[src/rtl/reg_array_sweep_clear.sv]
// rtl/reg_array_sweep_clear.sv - DEPTH x DSIZE register array with a handshaked sweep-clear engine
//
// Purpose: a small table/state store with one write port, one registered read port and a
// sequential clear engine that walks the array one index per cycle and zeroes each entry
// that matches a run-time selected predicate (all / stride / range / data match).
//
// Ports:
//   clock, rst_n                  clock and asynchronous active-low reset
//   wr_en, wr_addr, wr_data       write strobe, index, data; accepted only when wr_ready
//   wr_ready                      high whenever no sweep is in progress
//   rd_en, rd_addr                read strobe and index (allowed in any state)
//   rd_data, rd_vld               registered read data and its valid, one cycle after rd_en
//   clr_start                     start pulse, only honoured in IDLE
//   clr_mode, clr_arg0, clr_arg1  predicate select and its arguments
//   clr_val                       compare value for the data-match predicate
//   clr_busy, clr_done            sweep in progress / one-cycle end-of-sweep pulse
//   clr_count                     number of matches in the last sweep
module reg_array_sweep_clear #(
  parameter int DSIZE = 32,
  parameter int DEPTH = 32,
  localparam int AW = $clog2(DEPTH)
) (
  input  logic             clock,
  input  logic             rst_n,
  input  logic             wr_en,
  input  logic [AW-1:0]    wr_addr,
  input  logic [DSIZE-1:0] wr_data,
  output logic             wr_ready,
  input  logic             rd_en,
  input  logic [AW-1:0]    rd_addr,
  output logic [DSIZE-1:0] rd_data,
  output logic             rd_vld,
  input  logic             clr_start,
  input  logic [1:0]       clr_mode,
  input  logic [AW-1:0]    clr_arg0,
  input  logic [AW-1:0]    clr_arg1,
  input  logic [DSIZE-1:0] clr_val,
  output logic             clr_busy,
  output logic             clr_done,
  output logic [AW:0]      clr_count
);

  typedef enum logic [1:0] {S_IDLE, S_SWEEP, S_DONE} state_e;

  state_e           state_q, state_d;
  logic [1:0]       mode_q, mode_d;
  logic [AW-1:0]    arg0_q, arg0_d;
  logic [AW-1:0]    arg1_q, arg1_d;
  logic [DSIZE-1:0] val_q, val_d;
  logic [AW-1:0]    idx_q, idx_d;
  logic [AW:0]      hit_q, hit_d;
  logic [AW:0]      count_q, count_d;
  logic [DSIZE-1:0] mem_q [DEPTH];
  logic [DSIZE-1:0] rd_data_q;
  logic             rd_vld_q;

  logic start_acc;
  logic sweeping;
  logic match;
  logic wr_in_range;
  logic rd_in_range;

  assign start_acc   = (state_q == S_IDLE) && clr_start;
  assign sweeping    = (state_q == S_SWEEP);
  assign wr_in_range = ({1'b0, wr_addr} < (AW+1)'(DEPTH));
  assign rd_in_range = ({1'b0, rd_addr} < (AW+1)'(DEPTH));

  // FSM next state and status outputs
  always_comb begin
    state_d  = state_q;
    clr_busy = 1'b0;
    clr_done = 1'b0;
    case (state_q)
      S_IDLE: begin
        if (clr_start) state_d = S_SWEEP;
      end
      S_SWEEP: begin
        clr_busy = 1'b1;
        if (idx_q == AW'(DEPTH-1)) state_d = S_DONE;
      end
      S_DONE: begin
        clr_done = 1'b1;
        state_d  = S_IDLE;
      end
      default: state_d = S_IDLE;
    endcase
  end

  // Predicate for the index under evaluation. Stride mode tracks the next hit index
  // in an AW+1 bit register, so once it steps past DEPTH-1 nothing can match again.
  always_comb begin
    match = 1'b0;
    case (mode_q)
      2'd0: match = 1'b1;
      2'd1: match = ({1'b0, idx_q} == hit_q);
      2'd2: match = (idx_q >= arg0_q) && (idx_q <= arg1_q);
      default: match = (mem_q[idx_q] == val_q);
    endcase
  end

  always_comb begin
    mode_d  = mode_q;
    arg0_d  = arg0_q;
    arg1_d  = arg1_q;
    val_d   = val_q;
    idx_d   = idx_q;
    hit_d   = hit_q;
    count_d = count_q;
    if (start_acc) begin
      mode_d  = clr_mode;
      arg0_d  = clr_arg0;
      arg1_d  = clr_arg1;
      val_d   = clr_val;
      idx_d   = '0;
      count_d = '0;
      hit_d   = {1'b0, clr_arg0};
    end else if (sweeping) begin
      idx_d = idx_q + AW'(1);
      if (match) begin
        count_d = count_q + (AW+1)'(1);
        if (mode_q == 2'd1) hit_d = hit_q + {1'b0, arg1_q};
      end
    end
  end

  always_ff @(posedge clock or negedge rst_n) begin
    if (!rst_n) begin
      state_q <= S_IDLE;
      mode_q  <= '0;
      arg0_q  <= '0;
      arg1_q  <= '0;
      val_q   <= '0;
      idx_q   <= '0;
      hit_q   <= '0;
      count_q <= '0;
    end else begin
      state_q <= state_d;
      mode_q  <= mode_d;
      arg0_q  <= arg0_d;
      arg1_q  <= arg1_d;
      val_q   <= val_d;
      idx_q   <= idx_d;
      hit_q   <= hit_d;
      count_q <= count_d;
    end
  end

  // Array storage and read port. Writes are blocked while sweeping, so a write and a
  // clear never target the array on the same edge. Reads sample pre-edge contents.
  always_ff @(posedge clock or negedge rst_n) begin
    if (!rst_n) begin
      for (int i = 0; i < DEPTH; i++) mem_q[i] <= '0;
      rd_data_q <= '0;
      rd_vld_q  <= 1'b0;
    end else begin
      if (wr_en && wr_ready && wr_in_range) mem_q[wr_addr] <= wr_data;
      if (sweeping && match) mem_q[idx_q] <= '0;
      if (rd_en) rd_data_q <= rd_in_range ? mem_q[rd_addr] : '0;
      rd_vld_q <= rd_en;
    end
  end

  assign wr_ready  = !clr_busy;
  assign rd_data   = rd_data_q;
  assign rd_vld    = rd_vld_q;
  assign clr_count = count_q;

endmodule

[config.mk]
export PLATFORM = asap7
export DESIGN_NAME = reg_array_sweep_clear
export DESIGN_NICKNAME = d
export VERILOG_FILES = /design/src/rtl/reg_array_sweep_clear.sv
export SDC_FILE = /design/constraint.sdc
export NUM_CORES = 2
export LEC_CHECK = 0
export BUFFER_PORTS_ARGS = -buffer_cell BUFx4_ASAP7_75t_R
export CORE_AREA = 1 1 44.1 44.3
export CORNER = WC
export CTS_CLUSTER_DIAMETER = 40
export DETAILED_ROUTE_END_ITERATION = 12
export DIE_AREA = 0 0 45.1 45.3
export PLACE_DENSITY = 0.88
export SYNTH_ARGS = -nofsm -noshare
export SYNTH_HDL_FRONTEND = slang
export SYNTH_SLANG_ARGS = --single-unit
[constraint.sdc]
# times in ps, capacitances in fF
create_clock -name clock -period 2750 [get_ports clock]
set_clock_uncertainty 20 [all_clocks]
set_input_delay 412.5 -clock clock [delete_from_list [all_inputs] [get_ports clock]]
set_output_delay 412.5 -clock clock [all_outputs]
set_load 10 [all_outputs]
## Word level (Yosys, flattened, before mapping)

Index checks and enable logic that the tools add are counted.

| storage, ports and cells | value |
|---|---|
| bits in read-only memories | 0 |
| flip-flop bits (word level) | 1120 |
| RAM bits | 0 |
| memories kept | 0 |
| logic and storage cells | 109 |
| latch bits | 0 |

| cells by class | value |
|---|---|
| shift operators | 0 |
| divide/modulo/power cells | 0 |
| $lt $le $gt $ge | 7 |
| multipliers | 0 |
| equal/unequal tests | 9 |
| muxes and demuxes | 28 |
| bitwise logic cells | 5 |
| $add $sub $neg | 3 |
| reductions and logical operators | 15 |

Operators with widths:

| cell | count |
|---|---|
| 1024-bit 2-to-1 mux | 2 |
| 1024-bit bitwise AND | 1 |
| 1024-bit bitwise mux | 1 |
| 1024-bit NOT | 1 |
| 32-bit binary-select mux with 5-bit select | 2 |
| 32-bit demux with 5-bit select | 2 |
| 32-bit 2-to-1 mux | 6 |
| 6-bit 2-to-1 mux | 7 |
| 32-bit == test | 1 |
| 6-bit greater-or-equal comparator (second input constant) | 3 |
| 5-bit NOT with 6-bit output | 3 |
| 6-bit by 1-bit less-than comparator with 1-bit output (second input constant) | 2 |
| 5-bit 2-to-1 mux | 2 |
| 6-bit by 1-bit adder with 6-bit output (second input constant) | 1 |
| 6-bit by 5-bit adder with 6-bit output | 1 |
| 5-bit by 6-bit == test with 1-bit output | 1 |
| 1-bit logical AND | 6 |
| 2-bit nonzero test | 3 |
| 5-bit by 1-bit adder with 5-bit output (second input constant) | 1 |
| 5-bit == test (second input constant) | 1 |
| 5-bit greater-or-equal comparator | 1 |
| 5-bit <= comparator | 1 |
| 2-bit by 1-bit == test with 1-bit output (second input constant) | 2 |
| 2-bit == test (second input constant) | 2 |
| other kinds (10) | 14 |

## Longest topological paths before layout

| logic depth | value |
|---|---|
| depth after elaboration | 9 |
| gate-level depth with buffers | 19 |
| gate-level depth less buffers | 11 |

## Worst setup path before layout

OpenSTA, ideal clock, no wires.

| path | value |
|---|---|
| path kind | reg-to-reg |
| start | register idx_q[4] |
| end | register mem_q[961] (netlist name) |
| arrival time | 908.6 ps |
| slack | 1810.2 ps |
| clock period less this slack | 939.8 ps |
| stages on the path, launching flop included | 17 |
| data required time | 2718.8 ps |
| library setup time | 11.2 ps |
| cells stage by stage | DFFASRHQNx1 > BUFx2 > AND4x1 > BUFx2 > AO32x1 > OR5x1 > OA21x2 > OR4x1 > OR5x1 > OR5x1 > AO21x1 > BUFx3 > BUFx6f > OR3x1 > BUFx3 > OA211x2 > BUFx2 |

| on the way | value |
|---|---|
| word-level cells in the longest chain between the ends | 8 |
| elaborated cells on any way between the ends | 19 |
| those cells by class | order compare: 4; eq/ne: 2; mux: 7; bitwise: 3; reduce/logical: 3 |

Ends and longest elaborated chain:

| element | RTL line | text |
|---|---|---|
| from (decl) | 50 | `logic [AW-1:0] idx_q, idx_d;` |
| from (signal assigned) | 142 | `idx_q <= idx_d;` |
| 5-bit NOT with 6-bit output (implied by the code) | 97, 157 |  |
| 32-bit binary-select mux with 5-bit select (tied with other cells) | 97 | `default: match = (mem_q[idx_q] == val_q);` |
| 32-bit 2-to-1 mux (implied by the code) / 1-bit logical AND (equally long branches) | 97, 157 |  |
| 32-bit 2-to-1 mux, on equally long branches | 97, 157 |  |
| 32-bit == test / 32-bit demux with 5-bit select (equally long branches) | 97, 157 |  |
| 1-bit one-hot mux with 3 select lines / 1024-bit NOT (equally long branches) | n/a |  |
| 1-bit logical AND / 1024-bit bitwise AND (equally long branches) | n/a |  |
| 1024-bit 2-to-1 mux * | 157 | `if (sweeping && match) mem_q[idx_q] <= '0;` |
| to (signal, indexed assignment) | 156 | `if (wr_en && wr_ready && wr_in_range) mem_q[wr_addr] <= wr_data;` |
| to (decl) | 53 | `logic [DSIZE-1:0] mem_q [DEPTH];` |

Every way passes the cells marked *; elsewhere a longest branch is shown, timed or not. The select of a mux whose other input is x is not followed.
A chain may end at the register's enable or synchronous reset.

## Final worst setup path

| path | value |
|---|---|
| start | register idx_q[1] |
| end | register mem_q[290] (netlist name) |

The elaborated chain is that of the path after synthesis.

==> impl_metrics.tcl <==
set metrics [dict create \
    final.period_utilization_pct 66.1 \
    overflow 0 \
    grt_pass1_vias 75250 \
    fin_nets 8588 \
    finalSetupViolCount 0 \
    outcome "finished with violations" \
    fp.dieH_um 45.3 \
    final_max_slew_viol_count 116 \
    async_flop_share_pct 100 \
    critPathKind "reg -> reg" \
    critPathLaunchType "flip-flop" \
    leakagePower_nw 11100 \
    grt_max_degree 90 \
    finalCriticalPeriod_ps 1818 \
    tightest_slew_ps 380 \
    synth_area_leaders "DFFASRHQNx1, OA211x2, NAND2x1" \
    clkTransAtPathRegs_ps 25 \
    gp_congestion 0.667 \
    fin_tns_setup_ps 0 \
    cellPowerDensity_mw_per_mm2 1610 \
    wl_per_cell_um 4.03 \
    pin_count 133 \
    synthFlopType "DFFASRHQNx1" \
    postPlaceCellArea_mm2 0.00109 \
    grt_pass1_wl_um 49900 \
    synth_top_cell_area_share_pct 38.3 \
    post-place-ws_ps 1060 \
    fin_area_mm2 0.00113 \
    crit_family "buffers and inverters" \
    grt_usage_pct 20.2 \
    die_w_um 45.1 \
    h-tree-depth 2 \
    hp-start "hit_q[5]" \
    wirelength_um 36100 \
    violations "slew limit" \
    ys_seq_elements 1120 \
    path_cells "BUFx6f, BUFx2, BUFx6f, NOR2x1, AO21x1, AO32x1, OR5x1, OA21x2, OR4x1, OR4x1, OR5x1, AO21x2, BUFx2, NOR3x1, BUFx2, AOI211x1" \
    ys_top_cells_by_count "NAND2x1, OA211x2, DFFASRHQNx1" \
    area_delta_synth_final_pct 1.67 \
    ys.warnings.count 1 \
    synth-seq-area-share_pct 38.3 \
    cts_root_buf "BUFx16f" \
    clock_sinks 1120 \
    cp_max_fo 89 \
    reg2reg_from "idx_q[1]" \
    initial_core_util_pct 59.6 \
    critPathMaxStageDelay_ps 177 \
    yosysMostFrequentCell "NAND2x1" \
    drc 0 \
    post-dp-hpwl_um 22200 \
    final-hold-violation-count 0 \
    drive_above_1_share_pct 22.2 \
    vias_per_cell 9.94 \
    setup.worst_path.start "idx_q[1]" \
    cts_resized 0 \
    endpoint_kind "flip-flop" \
    cts_tree "built" \
    drv_cap 0 \
    yosysTopAreaCell "DFFASRHQNx1" \
    cp_slowest_cell "BUFx2" \
    insertion_delay_ps 145 \
    diodes 0 \
    worst_slew_margin_rel_pct -18.6 \
    vdd_drop_max_mv 1.19 \
    synth.distinct_cells 36 \
    antenna_left 0 \
    cts_setup_buffers 0 \
    cts_hold_buf 0 \
    drtIter0Drc 3622 \
    synth.avg_cell_area_um2 0.132 \
    cts_buffer_depth 3 \
    crit_path_frequent_cell "BUFx2" \
    rows 160 \
    min_path_type "reg -> reg" \
    rsz0062_at_grt "no" \
    cp.required_ps 2842 \
    portBuffers 132 \
    arrival_ps 1910 \
    die_area_mm2 0.00204 \
    setup_slack_ps 932 \
    netlist_instances 8381 \
    cts_buffers 61 \
    critPathBufInv 5 \
    core_mm2 0.00186 \
    via_count 88915 \
    syn_area_mm2 0.00111 \
    firstDrtPassIters 6 \
    fmax_mhz 550 \
]
-- layout by cell type, fill, tap and decap left out, types with 5 or more instances in the layout --
| cell type | n |
|---|---|
| OA21x2 | 72 |
| TIEHIx1 | 1120 |
| OR2x2 | 12 |
| BUFx3 | 40 |
| AOI22x1 | 7 |
| BUFx4 | 128 |
| BUFx16f | 5 |
| OR3x1 | 328 |
| NOR2x1 | 684 |
| INVx1 | 582 |
| BUFx6f | 20 |
| OAI21x1 | 11 |
| OR4x1 | 43 |
| OA211x2 | 1303 |
| AND3x1 | 162 |
| AND2x2 | 17 |
| DFFASRHQNx1 | 1120 |
| BUFx8 | 14 |
| BUFx2 | 106 |
| AO32x1 | 131 |
| NAND2x1 | 1333 |
| BUFx10 | 6 |
| OR5x1 | 42 |
| XNOR2x2 | 16 |
| AOI211x1 | 448 |
| AO21x1 | 578 |
| MAJx2 | 6 |
| INVx3 | 10 |
| BUFx5 | 55 |
| AND4x1 | 18 |
| BUFx24 | 58 |
| NOR3x1 | 26 |
| INVx4 | 11 |
-- stage by stage --
stage	instances	hold slack (ps)	total power, mW	utilization (%)
after floorplan	9500	60.3	1.38	-
after global placement	8827	63.8	1.43	58.8
after detailed placement	8827	66.4	1.44	58.8
after CTS	8940	66.3	1.78	60.6
after global routing	8944	69.2	1.84	60.6
final	8944	66.5	1.82	60.6
-- layer usage --
| layer | wire (um) | GRT usage, % | part of all wire [%] | vias to the layer above |
|---|---|---|---|---|
| M1 | - | - | - | 27637 |
| M3 | 16300 | 38.7 | 45 | 12695 |
| M2 | 7670 | 41.0 | 21 | 46349 |
| M5 | 2560 | 8.46 | 7.1 | 249 |
| M7 | 68 | 0.262 | 0.19 | - |
| M6 | 253 | 0.355 | 0.70 | 26 |
| M4 | 9210 | 12.1 | 26 | 1959 |
-- cell families (layout without fill, tap and decap cells) --
logic type	after synthesis	in the layout	synth area share (%)
other	1	1120	0.00394
and+or+nand+nor	2668	2668	21.4
adders and majority gates	10	10	0.145
DFF	1120	1120	38.3
xor gates and xnor gates	17	17	0.246
buffers and inverters	2007	1050	12.2
AOI/OAI and AO/OA	2558	2558	27.7
-- final timing paths --
kind	cells past startpoint	end	slack (ps)
worst max-delay path	16	mem_q[290]	932
worst min-delay path	1	hit_q[5]	66
worst max register to register	16	mem_q[290]	932
worst min register to register	1	hit_q[5]	66
max in group asynchronous	5	mem_q[917]	1715
min in group asynchronous	1	val_q[23]	257
-- cell type report --
cell class | instances | area (um^2)
multi-input cells | 5253 | 549
well taps | 401 | 11.7
clock buffers | 89 | 31.0
fillers | 8523 | 732
inverters | 592 | 26.3
tie cells | 1120 | 49.0
clock inverters | 24 | 2.41
repair buffers | 345 | 33.8
flip-flops and latches | 1120 | 425
-- where the power goes --
group / internal [mW] / switching, mW
Sequential: 0.534 / 0.145
Clock: 0.201 / 0.143
Combinational: 0.372 / 0.409
Total: 1.11 / 0.697
-- sequential cells by signal, summed over array words and instances, names as in the netlist --
register,count
mem_q,1024
rd_data,32
val_q,32
clr_count,6
hit_q,6
arg0_q,5
arg1_q,5
idx_q,5
mode_q,2
state_q,2
rd_vld,1
(Power assumes the default switching activity.)
